<file path="src/rtl/ctrl_pkg.sv">
// Shared types and encodings for the ctrl_unit control FSM.
// The HALT state only exists when CTRL_HALT_EN is defined.
package ctrl_pkg;

    typedef enum logic [3:0] {
        OpLoad  = 4'h0,
        OpStore = 4'h1,
        OpAdd   = 4'h2,
        OpLdc   = 4'h3,
        OpSub   = 4'h4,
        OpJmpz  = 4'h5,
        OpHalt  = 4'hF
    } opcode_t;

    typedef enum logic [3:0] {
        StInit,
        StFetch,
        StDecode,
        StLoad,
        StStore,
        StAdd,
        StSub,
        StLdc,
        StJmpz,
`ifdef CTRL_HALT_EN
        StJmp,
        StHalt
`else
        StJmp
`endif
    } state_t;

    // Write-data mux select, shared with opblock
    localparam logic [1:0] RfSAlu   = 2'b00;
    localparam logic [1:0] RfSDreg  = 2'b01;
    localparam logic [1:0] RfSWdata = 2'b10;

    // ALU operation select, shared with opblock
    localparam logic [1:0] AluBypass = 2'b00;
    localparam logic [1:0] AluAdd    = 2'b01;
    localparam logic [1:0] AluSub    = 2'b10;

    typedef struct packed {
        logic       i_rd;
        logic       d_rd;
        logic       d_wr;
        logic       rf_w_wr;
        logic       rf_rp_rd;
        logic       rf_rq_rd;
        logic       rp_sel_b;
        logic [1:0] rf_s;
        logic [1:0] alu_s;
    } ctrl_out_t;

    // Execute state selected by an opcode; undefined opcodes fall back to FETCH.
    function automatic state_t exec_state(input logic [3:0] op);
        state_t st;
        st = StFetch;
        case (op)
            OpLoad:  st = StLoad;
            OpStore: st = StStore;
            OpAdd:   st = StAdd;
            OpLdc:   st = StLdc;
            OpSub:   st = StSub;
            OpJmpz:  st = StJmpz;
`ifdef CTRL_HALT_EN
            OpHalt:  st = StHalt;
`endif
            default: st = StFetch;
        endcase
        return st;
    endfunction

    // Moore output decode for a given state; everything not listed stays 0.
    function automatic ctrl_out_t ctrl_decode(input state_t st);
        ctrl_out_t o;
        o = '0;
        unique case (st)
            StFetch: o.i_rd = 1'b1;
            StLoad: begin
                o.d_rd    = 1'b1;
                o.rf_s    = RfSDreg;
                o.rf_w_wr = 1'b1;
            end
            StStore: begin
                o.d_wr     = 1'b1;
                o.rf_rp_rd = 1'b1;
                o.alu_s    = AluBypass;
            end
            StAdd, StSub: begin
                o.rf_rp_rd = 1'b1;
                o.rf_rq_rd = 1'b1;
                o.rp_sel_b = 1'b1;
                o.alu_s    = (st == StAdd) ? AluAdd : AluSub;
                o.rf_s     = RfSAlu;
                o.rf_w_wr  = 1'b1;
            end
            StLdc: begin
                o.rf_s    = RfSWdata;
                o.rf_w_wr = 1'b1;
            end
            StJmpz: o.rf_rp_rd = 1'b1;
            default: o = '0;
        endcase
        return o;
    endfunction

endpackage

</file>
<file path="src/rtl/ctrl_pc.sv">
// Program counter: async-reset register with increment and relative load.
// A relative load applies PC + sext(offset) - 1, modulo 2**PcWidth.
module ctrl_pc #(
    parameter int unsigned PcWidth = 8
) (
    input  logic               clk_i,
    input  logic               rst_ni,
    input  logic               inc_i,
    input  logic               ld_i,
    input  logic [7:0]         offset_i,
    output logic [PcWidth-1:0] pc_o
);

    logic [PcWidth-1:0] pc_q, pc_d;
    logic [PcWidth-1:0] offset_ext;

    assign offset_ext = PcWidth'($signed(offset_i));

    always_comb begin
        pc_d = pc_q;
        if (ld_i) begin
            // PC already points past the JMPZ, so the -1 makes the offset JMPZ-relative
            pc_d = pc_q + offset_ext - PcWidth'(1);
        end else if (inc_i) begin
            pc_d = pc_q + PcWidth'(1);
        end
    end

    always_ff @(posedge clk_i or negedge rst_ni) begin
        if (!rst_ni) begin
            pc_q <= '0;
        end else begin
            pc_q <= pc_d;
        end
    end

    assign pc_o = pc_q;

endmodule

</file>
<file path="src/rtl/ctrl_unit.sv">
// Multi-cycle Moore control unit for the 6-instruction processor.
// Optional HALT opcode (4'hF) enabled by defining CTRL_HALT_EN.
module ctrl_unit
    import ctrl_pkg::*;
#(
    parameter int unsigned PC_WIDTH    = 8,
    parameter int unsigned REGBITS     = 4,
    parameter int unsigned DADDR_WIDTH = 8
) (
    input  logic                   clk,
    input  logic                   rst_n,
    output logic [PC_WIDTH-1:0]    i_addr,
    output logic                   i_rd,
    input  logic [15:0]            i_data,
    output logic [DADDR_WIDTH-1:0] d_addr,
    output logic                   d_rd,
    output logic                   d_wr,
    output logic [7:0]             rf_w_data,
    output logic [REGBITS-1:0]     rf_w_addr,
    output logic [REGBITS-1:0]     rf_rp_addr,
    output logic [REGBITS-1:0]     rf_rq_addr,
    output logic                   rf_w_wr,
    output logic                   rf_rp_rd,
    output logic                   rf_rq_rd,
    output logic [1:0]             rf_s,
    output logic [1:0]             alu_s,
    input  logic                   rf_rp_zero,
    output logic                   halted
);

    state_t      state_q, state_d;
    logic [15:0] ir_q, ir_d;
    ctrl_out_t   out_q;

    always_comb begin
        state_d = state_q;
        ir_d    = ir_q;
        unique case (state_q)
            StInit:   state_d = StFetch;
            StFetch: begin
                ir_d    = i_data;
                state_d = StDecode;
            end
            StDecode: state_d = exec_state(ir_q[15:12]);
            StJmpz:   state_d = rf_rp_zero ? StJmp : StFetch;
`ifdef CTRL_HALT_EN
            StHalt:   state_d = StHalt;
`endif
            default:  state_d = StFetch;
        endcase
    end

    // Outputs are registered from the next state, so they line up with state_q
    // and never see a combinational path from any input.
    always_ff @(posedge clk or negedge rst_n) begin
        if (!rst_n) begin
            state_q <= StInit;
            ir_q    <= '0;
            out_q   <= '0;
        end else begin
            state_q <= state_d;
            ir_q    <= ir_d;
            out_q   <= ctrl_decode(state_d);
        end
    end

`ifdef CTRL_HALT_EN
    logic halted_q;

    always_ff @(posedge clk or negedge rst_n) begin
        if (!rst_n) begin
            halted_q <= 1'b0;
        end else begin
            halted_q <= (state_d == StHalt);
        end
    end

    assign halted = halted_q;
`else
    assign halted = 1'b0;
`endif

    ctrl_pc #(
        .PcWidth (PC_WIDTH)
    ) u_pc (
        .clk_i    (clk),
        .rst_ni   (rst_n),
        .inc_i    (state_q == StFetch),
        .ld_i     (state_q == StJmp),
        .offset_i (ir_q[7:0]),
        .pc_o     (i_addr)
    );

    assign i_rd       = out_q.i_rd;
    assign d_rd       = out_q.d_rd;
    assign d_wr       = out_q.d_wr;
    assign rf_w_wr    = out_q.rf_w_wr;
    assign rf_rp_rd   = out_q.rf_rp_rd;
    assign rf_rq_rd   = out_q.rf_rq_rd;
    assign rf_s       = out_q.rf_s;
    assign alu_s      = out_q.alu_s;

    assign d_addr     = DADDR_WIDTH'(ir_q[7:0]);
    assign rf_w_data  = ir_q[7:0];
    assign rf_w_addr  = REGBITS'(ir_q[11:8]);
    // ADD/SUB read b on port P; LOAD/STORE/JMPZ read a
    assign rf_rp_addr = out_q.rp_sel_b ? REGBITS'(ir_q[7:4]) : REGBITS'(ir_q[11:8]);
    assign rf_rq_addr = REGBITS'(ir_q[3:0]);

endmodule

</file>
<file path="config.mk">
export PLATFORM = ihp-sg13g2
export DESIGN_NAME = ctrl_unit
export DESIGN_NICKNAME = d
export VERILOG_FILES = /design/src/rtl/ctrl_pkg.sv /design/src/rtl/ctrl_pc.sv /design/src/rtl/ctrl_unit.sv
export SDC_FILE = /design/constraint.sdc
export NUM_CORES = 1
export LEC_CHECK = 0
export ABC_CLOCK_PERIOD_IN_PS = 2500
export BUFFER_PORTS_ARGS = -buffer_cell sg13g2_buf_2
export CAP_MARGIN = 20
export CORE_MARGIN = 25
export CORE_UTILIZATION = 58
export DETAILED_ROUTE_END_ITERATION = 6
export HOLD_SLACK_MARGIN = 0.06
export PLACE_DENSITY_LB_ADDON = 0.05
export SETUP_SLACK_MARGIN = 0.5
export SYNTH_ARGS = -nofsm -noshare
export SYNTH_HDL_FRONTEND = slang
export SYNTH_HIERARCHICAL = 1
export SYNTH_SLANG_ARGS = --single-unit
</file>
<file path="constraint.sdc">
create_clock -name clk -period 2.5 [get_ports clk]
set_clock_uncertainty 0.1 [all_clocks]
set_input_delay 0.25 -clock clk [delete_from_list [all_inputs] [get_ports clk]]
set_output_delay 0.25 -clock clk [all_outputs]
set_load 0.05 [all_outputs]
</file>
==> results of run 1 <==
-- state kept, by name, indices dropped and copies added, names as in the netlist --
name and count:
alu_s 2, d_wr 1, i_rd 1, ir_q 16, rf_rp_rd 1, rf_rq_rd 1, rf_s 2, rf_w_wr 1
state_q 4, u_pc/pc_o 8
-- worst reg2reg max path: stages, from the launching register on --
cell and delay (ns):
dfrbpq_1 0.25, nand2_1 0.11, nor3_1 0.20, nor3_2 0.10, a221oi_1 0.25, a221oi_1 0.11, nor2_1 0.13, mux2_1 0.19
or4_1 0.20
-- per-stage QoR --
step | instances | instance area [um2] | total power [mW] | hold slack (ns) | utilization
after floorplan | 255 | 4039 | 2.727 | 0.2049 | -
after global placement | 304 | 4480 | 3.070 | 0.2165 | 0.6836
after detailed placement | 304 | 4480 | 3.079 | 0.2188 | 0.6836
after CTS | 316 | 4627 | 3.353 | 0.07904 | 0.7060
after global routing | 318 | 4641 | 3.547 | 0.07553 | 0.7082
final | 318 | 4641 | 3.346 | 0.08862 | 0.7082
-- area by class of cell --
class / count / share of cell area
multi-input combinational: 169 / 0.4011
tie: 1 / 0.001564
inverter: 15 / 0.01876
clock buffer: 9 / 0.02815
clock inverter: 3 / 0.003518
timing repair buffer: 84 / 0.1564
sequential: 37 / 0.3905
-- path summary, 6_finish.rpt --
path	end	slack, ns	depth (start not counted)
worst max-delay path	u_pc/pc_o[7]	0.74	8
worst min-delay path	ir_q[14]	0.09	3
worst max register to register	u_pc/pc_o[7]	0.74	8
worst min register to register	ir_q[13]	0.23	1
max in group asynchronous	u_pc/pc_o[0]	1.67	3
min in group asynchronous	alu_s[0]	0.12	1
-- power by group --
part           internal, mW  switching, mW
clock network         0.135          0.133
logic                 0.653           1.15
registers              1.12          0.155
total                  1.91           1.44
-- timing repair --
item                                    4_1_cts  5_1_grt
hold buffers                                  0        0
resized for setup                             0        0
endpoints found under the setup margin        0        1
setup buffers                                 0        2
hold endpoints to repair                      0        0
-- routing by layer --
metal	vias up	part of all wire
Metal5	-	0
Metal4	0	0.022
Metal3	42	0.45
Metal2	834	0.52
Metal1	999	-
-- cells by family (layout without fill, tap and decap cells) --
group                     count (synthesis)  count (layout)  share of synthesized area
xor gates and xnor gates                 18              18                    0.06469
and+or+nand+nor                          85              85                     0.1887
muxes                                    21              21                    0.09434
other                                     1               1                   0.001797
buffers and inverters                    48             111                    0.08850
DFF                                      37              37                     0.4488
AOI/OAI and AO/OA                        45              45                     0.1132
-- layout by cell type (no fill, tap or decap), types with 2 or more instances in the layout --
cell type,count
buf_2,64
dfrbpq_1,37
nor2_1,26
mux2_1,21
buf_1,20
o21ai_1,19
inv_1,17
xnor2_1,16
nand2_1,15
a21oi_1,14
nor3_1,11
buf_4,9
a221oi_1,6
nor2_2,4
or2_1,4
and2_1,4
nand3_1,3
a22oi_1,3
a21o_1,3
nor4_1,3
nand3b_1,2
nand2b_1,2
nor2b_1,2
and3_1,2
xor2_1,2
==> results.json, run 1 <==
{
  "core_area_mm2": 0.006554,
  "grt_start_max_net_pins": 9,
  "seq_area_frac_synth": 0.4488,
  "critical_path_buf_inv_count": 0,
  "yosysUniqueCellTypes": 34,
  "worst_pin_slew_ns": 0.2902,
  "cts_buffer_depth": 2,
  "dieHeight_um": 133.4,
  "path_cells": "nand2_1 > nor3_1 > nor3_2 > a221oi_1 > a221oi_1 > nor2_1 > mux2_1 > or4_1",
  "multi_input_area_mm2": 0.001862,
  "initial_utilization": 0.6163,
  "seq_area_mm2": 0.001813,
  "chipWidth_um": 133.4,
  "areaGrowthSynthToFinish_pct": 14.91,
  "postSynthAreaPerCell_um2": 15.84,
  "grt_pass1_vias": 1863,
  "synth_common_cells": "37 x dfrbpq_1, 30 x buf_1, 26 x nor2_1",
  "critPathArrivalTime_ns": 1.76,
  "synth_top_area_frac": 0.4488,
  "n_tap_cell": 0,
  "fin_crit_sh": 0.7034,
  "io_buffer_count": 64,
  "critical-path-max-stage-delay_ns": 0.25,
  "synth_fp_nets": 274,
  "netlist_instances": 255,
  "clk_pin_slew_worst_paths_ns": 0.05,
  "layout.nets": 336,
  "synth_most_common_cell": "dfrbpq_1",
  "critPathTopFamily": "simple AND/OR/NAND/NOR gates",
  "r2r-start": "u_pc/pc_o[1]",
  "dr_total_vias": 1875,
  "timing.final.hold_violations": 0,
  "wl_metal4_um": 170,
  "gr-usage-metal2": 0.1437,
  "finalWeightedCongestion": 0.5253,
  "num-fill-cells": 297,
  "wl_per_cell_um": 23.89,
  "wl_um": 7596,
  "first_pass_iters": 4,
  "synth_area_leaders": "dfrbpq_1 45%, mux2_1 9.4%, xnor2_1 5.8%",
  "power_leakage_nw": 150.6,
  "globalRoutemetal4Util": 0,
  "metal3WireLength_um": 3439,
  "htreeDepth": 3,
  "clockRootBuffer": "buf_4",
  "finalSetupViolCount": 0,
  "io_pins": 66,
  "critPathKind": "flop to flop",
  "crit_top_cell": "a221oi_1",
  "cts_tree": "built",
  "fanout_violations": 0,
  "grt-busiest-layer": "Metal2",
  "cts.sinks": 37,
  "die_area_mm2": 0.01781,
  "use_metal3": 0.09420,
  "antenna_found_initial": 0,
  "fp-row-count": 21,
  "hp-class": "input pin to flop",
  "cp-startpoint": "u_pc/pc_o[1]",
  "finalSetupTns_ns": 0,
  "min_period_ns": 1.758,
  "drc_errors": 0,
  "initialDrtViolationCount": 179,
  "diodes": 0,
  "p_per_area_mw_per_mm2": 720.9,
  "dp_hpwl_um": 6031,
  "cts_buffers": 9,
  "crit_path_start_kind": "flop",
  "layout-drive-gt1-share": 0.2579,
  "ir_drop_mv": 4.760,
  "outcome": "finished clean",
  "gr-total-overflow": 0,
  "slew_violations": 0,
  "rsz0062_at_grt": "no",
  "ys_ff_latch": 37,
  "grt_pass1_wl_um": 11520,
  "yosys.area.top_type": "dfrbpq_1",
  "crit_fanout": 6,
  "timing.final.ws_setup_ns": 0.7416,
  "track_usage": 0.05810,
  "syn_area_mm2": 0.004039,
  "maxSlewHeadroom": 0.8843,
  "cp_slowest_cell": "dfrbpq_1",
  "cp-end-kind": "flop",
  "metal2_length_um": 3986,
  "dp_slack_ns": 0.6754,
  "fmax_ghz": 0.5687,
  "cap_violations": 0,
  "ant_nets": 0,
  "required_ns": 2.50,
  "synth-main-ff-cell": "dfrbpq_1",
  "clk_latency_ns": 0.22,
  "ys_warn_count": 4,
  "viasPerCell": 5.896,
  "min_from": "i_data[14]"
}
Power figures use the tool's default switching activity.
==> inputs of run 2 (changes only) <==
Settings changed: ABC_CLOCK_PERIOD_IN_PS 2500 to 1800, CORE_UTILIZATION 58 to 54.
Clock period 2.5 ns to 1.8 ns, I/O delays scaled along.
==> run 2 against run 1 <==
  * Utilization is 4.1 points higher
  * Count of clock-buffer cells in the layout increased by 4
  * Non-clock buffer count increased by 60
  * Routed wire length rose by 18%
  * Final area increased by 15%
  * Hold slack gained 0.013 ns
  * Sequential power grew 42%
  * Largest cell class unchanged
==> results.json, run 2 (same netlist as run 1, synthesis figures left out) <==
{
  "outcome": "finished clean",
  "required_ns": 1.80,
  "seq_area_mm2": 0.001827,
  "gr-total-overflow": 0,
  "n_tap_cell": 0,
  "clockRootBuffer": "buf_4",
  "fin_crit_sh": 0.9216,
  "ant_nets": 0,
  "critPathKind": "flop to flop",
  "cts.sinks": 37,
  "layout_commonest_cell": "buf_2",
  "chipWidth_um": 136.5,
  "drc_errors": 0,
  "metal3WireLength_um": 3355,
  "layout-drive-gt1-share": 0.2880,
  "cts_tree": "built",
  "wl_um": 8961,
  "hp-class": "input pin to async pin",
  "initial_utilization": 0.5653,
  "critical_path_buf_inv_count": 2,
  "areaGrowthSynthToFinish_pct": 32.61,
  "crit_path_start_kind": "flop",
  "cts_buffers": 9,
  "min_period_ns": 1.659,
  "timing.final.ws_setup_ns": 0.1411,
  "intPower_mw": 2.875,
  "fin_cells": 382,
  "grt_pass1_wl_um": 13820,
  "antenna_found_initial": 0,
  "wl_per_cell_um": 23.46,
  "critical-path-max-stage-delay_ns": 0.23,
  "dieHeight_um": 136.5,
  "grt_start_max_net_pins": 9,
  "viasPerCell": 5.558,
  "p_per_area_mw_per_mm2": 939.1,
  "hold-worst-slack_ns": 0.1021,
  "share_comb_of_total_power": 0.563,
  "post-route-util": 0.7496,
  "place_inst": 307,
  "worst_pin_slew_ns": 0.2412,
  "seqPwrFrac": 0.357,
  "dp_hpwl_um": 6476,
  "critPathArrivalTime_ns": 1.66,
  "switchingPower_mw": 2.155,
  "cp-end-kind": "flop",
  "ir_drop_mv": 10.30,
  "multi_input_area_mm2": 0.001912,
  "rsz0062_at_grt": "yes",
  "largest-register": "ir_q",
  "power_leakage_nw": 153.5,
  "io_buffer_count": 64,
  "finalSetupViolCount": 0,
  "fmax_ghz": 0.6028,
  "io_pins": 66,
  "finalWeightedCongestion": 0.5015,
  "metal2_length_um": 5320,
  "critPathTopFamily": "compound AO/OA/AOI/OAI gates",
  "clk_pin_slew_worst_paths_ns": 0.04,
  "finalSetupTns_ns": 0,
  "slew_violations": 0,
  "initialDrtViolationCount": 138,
  "track_usage": 0.06738,
  "dr_total_vias": 2123,
  "cap_violations": 0,
  "core_area_mm2": 0.007145,
  "clk_latency_ns": 0.23,
  "wl_metal4_um": 285,
  "cts_buffer_depth": 2,
  "crit_fanout": 5,
  "dp_slack_ns": 0.1034,
  "timing.final.hold_violations": 0,
  "pwr-share-clk": 0.081,
  "first_pass_iters": 4,
  "htreeDepth": 3,
  "p_sw_frac": 0.4285,
  "fanout_violations": 0,
  "path_cells": "nor2_2 > buf_1 > nor3_2 > nor3_2 > a221oi_1 > buf_1 > o21ai_1 > a21o_1 > a221oi_1 > xnor2_1",
  "die_area_mm2": 0.01863,
  "diodes": 0,
  "num-fill-cells": 307,
  "cp_slowest_cell": "a221oi_1",
  "final_cell_mix": "71 x buf_2, 58 x buf_1, 29 x dfrbpq_1, 26 x nor2_1, 21 x mux2_1",
  "grt_pass1_vias": 2100,
  "fp-row-count": 22,
  "largest_register_ffs": 16,
  "layout.nets": 396,
  "maxSlewHeadroom": 0.9038
}
-- run 2: cell types whose count changed in the layout (fill, tap and decap cells not counted), moves of 2 or more --
cell / change
a21oi_1: -2
a21oi_2: +2
buf_1: +38
buf_2: +7
buf_4: +2
dfrbpq_1: -8
dfrbpq_2: +8
dlygate4sd3_1: +17
inv_1: -2
inv_2: +2
nor3_1: -5
nor3_2: +5
-- run 2: per-stage QoR --
stage	instance area, um2	total power, mW
after floorplan	4082	3.820
final	5356	5.030
after CTS	5245	4.942
after global placement	4543	4.317
after global routing	5356	5.352
after detailed placement	4543	4.350
-- run 2: final cells by class --
type | instances | area share
tie cells | 1 | 0.001355
clock buffers | 13 | 0.02981
repair buffers | 144 | 0.2507
flip-flops and latches | 37 | 0.3411
multi-input cells | 169 | 0.3570
inverters | 15 | 0.01694
clock inverters | 3 | 0.003049
-- run 2: routing by layer --
layer | track usage | share of wire
Metal5 | 0 | 0
Metal4 | 0.0005045 | 0.032
Metal3 | 0.09050 | 0.37
Metal2 | 0.1905 | 0.59
-- run 2: path summary, 6_finish.rpt --
kind,depth (start not counted),to,from,slack [ns]
worst min-delay path,1,rf_w_wr,rst_n,0.10
max in group asynchronous,3,ir_q[6],rst_n,1.05
min in group clk,1,alu_s[1],state_q[1],0.21
worst min register to register,1,alu_s[1],state_q[1],0.21
worst max register to register,10,u_pc/pc_o[6],u_pc/pc_o[1],0.14
worst max-delay path,10,u_pc/pc_o[6],u_pc/pc_o[1],0.14
-- run 2: power groups by stage --
| stage | Clock, mW | Combinational, mW | Sequential (mW) |
|---|---|---|---|
| after floorplan | 0 | 1.88 | 1.94 |
| after global placement | 0 | 2.50 | 1.81 |
| after detailed placement | 0 | 2.53 | 1.82 |
| after CTS | 0.417 | 2.74 | 1.79 |
| after global routing | 0.450 | 3.07 | 1.84 |
| final | 0.405 | 2.83 | 1.80 |
-- run 2: what timing repair did --
item,in CTS,in global routing
hold buffers,17,0
pin swaps,12,6
setup endpoints to repair,15,8
setup buffers,30,12
hold endpoints to repair,17,0
resized for setup,10,6
==> inputs of run 3 (changes only) <==
Settings changed: BUFFER_PORTS_ARGS -buffer_cell sg13g2_buf_2 to -buffer_cell sg13g2_buf_4, CORE_MARGIN 25 to 20, CTS_CLUSTER_DIAMETER set to 120.
==> run 3 against run 2 <==
  * Cell count shrank 5.0%
  * Routed wire length shrank 6.5%
  * Setup slack gained 0.097 ns
  * Final area grew 3.7%
  * Critical path type unchanged
  * Register-to-register slack gained 0.097 ns
  * Die area shrank 14%
  * Maximum frequency grew 6.2%
  * Power grew 1.7%
  * Non-clock buffer count shrank 19
  * Sequential share of layout area shrank 1.1 points
  * Utilization grew 2.7 points
  * Hold slack lost 0.025 ns
==> results.json, run 3 (same netlist as run 1, synthesis figures left out) <==
{
  "outcome": "finished clean",
  "whs_path_depth": 3,
  "slew_violations": 0,
  "p_per_area_mw_per_mm2": 921.3,
  "wl_um": 8378,
  "cts_tree": "built",
  "share_comb_of_total_power": 0.567,
  "layout.nets": 377,
  "intPower_mw": 2.992,
  "timing.final.ws_setup_ns": 0.2378,
  "layout_commonest_cell": "buf_4",
  "dp_slack_ns": 0.2148,
  "io_pins": 66,
  "chipWidth_um": 126.5,
  "power_leakage_nw": 146.2,
  "clk_latency_ns": 0.22,
  "antenna_found_initial": 0,
  "grt_pass1_wl_um": 12950,
  "viasPerCell": 5.628,
  "metal2_length_um": 4829,
  "fp-row-count": 22,
  "diodes": 0,
  "final_cell_mix": "74 x buf_4, 39 x buf_1, 27 x dfrbpq_1, 26 x nor2_1, 21 x mux2_1",
  "io_buffer_count": 64,
  "dr_total_vias": 2043,
  "n_tap_cell": 0,
  "worst_r2r_path_depth": 10,
  "critPathKind": "flop to flop",
  "dieHeight_um": 126.5,
  "timing.final.hold_violations": 0,
  "finalSetupViolCount": 0,
  "pwr-share-clk": 0.082,
  "areaGrowthSynthToFinish_pct": 37.47,
  "path_cells": "nor2_2 > nand3_1 > buf_4 > a21oi_1 > a221oi_1 > buf_1 > o21ai_1 > o21ai_1 > a221oi_1 > xnor2_1",
  "maxSlewHeadroom": 0.8816,
  "fin_crit_sh": 0.8679,
  "critical-path-max-stage-delay_ns": 0.21,
  "ir_drop_mv": 6.457,
  "p_sw_frac": 0.4151,
  "largest-register": "ir_q",
  "largest_register_ffs": 16,
  "metal3WireLength_um": 3252,
  "initial_utilization": 0.5653,
  "wl_per_cell_um": 23.08,
  "htreeDepth": 3,
  "track_usage": 0.07248,
  "cp-end-kind": "flop",
  "dp_hpwl_um": 6092,
  "fanout_violations": 0,
  "fmax_ghz": 0.6401,
  "grt_pass1_vias": 2005,
  "clockRootBuffer": "buf_4",
  "hp-class": "input pin to flop",
  "rsz0062_at_grt": "yes",
  "cts_buffer_depth": 2,
  "finalWeightedCongestion": 0.5125,
  "crit_path_start_kind": "flop",
  "cts_buffers": 9,
  "cts.sinks": 37,
  "first_pass_iters": 4,
  "cap_violations": 0,
  "worst_pin_slew_ns": 0.2968,
  "min_period_ns": 1.562,
  "r2r_setup_slack_ns": 0.24,
  "critPathArrivalTime_ns": 1.56,
  "required_ns": 1.80,
  "seqPwrFrac": 0.351,
  "wl_metal4_um": 296,
  "die_area_mm2": 0.01600,
  "drc_errors": 0,
  "switchingPower_mw": 2.123,
  "initialDrtViolationCount": 142,
  "finalSetupTns_ns": 0,
  "gr-total-overflow": 0,
  "cp_slowest_cell": "dfrbpq_2",
  "layout-drive-gt1-share": 0.2975,
  "crit_fanout": 5,
  "core_area_mm2": 0.007145,
  "grt_start_max_net_pins": 9,
  "ant_nets": 0,
  "clk_pin_slew_worst_paths_ns": 0.05
}
[run 3: power by group through the flow]
stage | clock, mW | sequential, mW | combinational, mW
finish | 0.418 | 1.80 | 2.90
global route | 0.455 | 1.83 | 3.10
CTS | 0.422 | 1.79 | 2.86
detailed placement | 0 | 1.82 | 2.72
global placement | 0 | 1.82 | 2.70
floorplan | 0 | 1.94 | 1.88
[run 3: cell type report]
| type | count | area [um2] |
|---|---|---|
| Multi-Input combinational cell | 169 | 1901 |
| Sequential cell | 37 | 1831 |
| Fill cell | 302 | 1593 |
| Timing Repair Buffer | 125 | 1548 |
| Clock buffer | 13 | 159.7 |
| Inverter | 15 | 88.91 |
| Clock inverter | 3 | 16.33 |
| Tie cell | 1 | 7.258 |
[run 3: repair_timing]
item / in CTS / in global routing
pin swaps: 9 / 12
gates resized for setup: 10 / 3
hold endpoints to repair: 20 / 0
setup buffers: 17 / 4
gates cloned: 0 / 0
hold buffers: 17 / 0
setup endpoints to repair: 12 / 5
[run 3: layer usage]
| metal | part of all wire | track usage |
|---|---|---|
| Metal2 | 0.58 | 0.2075 |
| Metal3 | 0.39 | 0.09699 |
| Metal4 | 0.035 | 0 |
| Metal5 | 0 | 0 |
[run 3: through the flow]
| stage | hold WS [ns] | utilization | total power [mW] | instances | instance area (um2) |
|---|---|---|---|---|---|
| 2_1_floorplan | 0.1756 | - | 3.820 | 255 | 4082 |
| 3_3_place_gp | 0.2103 | 0.6872 | 4.517 | 309 | 4910 |
| 3_5_place_dp | 0.2088 | 0.6872 | 4.535 | 309 | 4910 |
| 4_1_cts | 0.07172 | 0.7722 | 5.071 | 359 | 5518 |
| 5_1_grt | 0.08592 | 0.7770 | 5.382 | 363 | 5552 |
| 6_report | 0.07702 | 0.7770 | 5.115 | 363 | 5552 |
[run 3: final timing paths]
path / to / startpoint
min in group asynchronous: ir_q[10] / rst_n
setup / recovery: u_pc/pc_o[6] / u_pc/pc_o[1]
hold / removal: state_q[3] / rf_rp_zero
setup reg to reg: u_pc/pc_o[6] / u_pc/pc_o[1]
max in group asynchronous: u_pc/pc_o[2] / rst_n
hold reg to reg: ir_q[15] / ir_q[15]
[run 3: critical path: cells and delay by family (launching register included)]
family          cells  cell delay [ns]
simple gates        2             0.23
xor+xnor            1             0.12
buf+inv             2             0.22
flops               1             0.21
compound gates      5             0.57
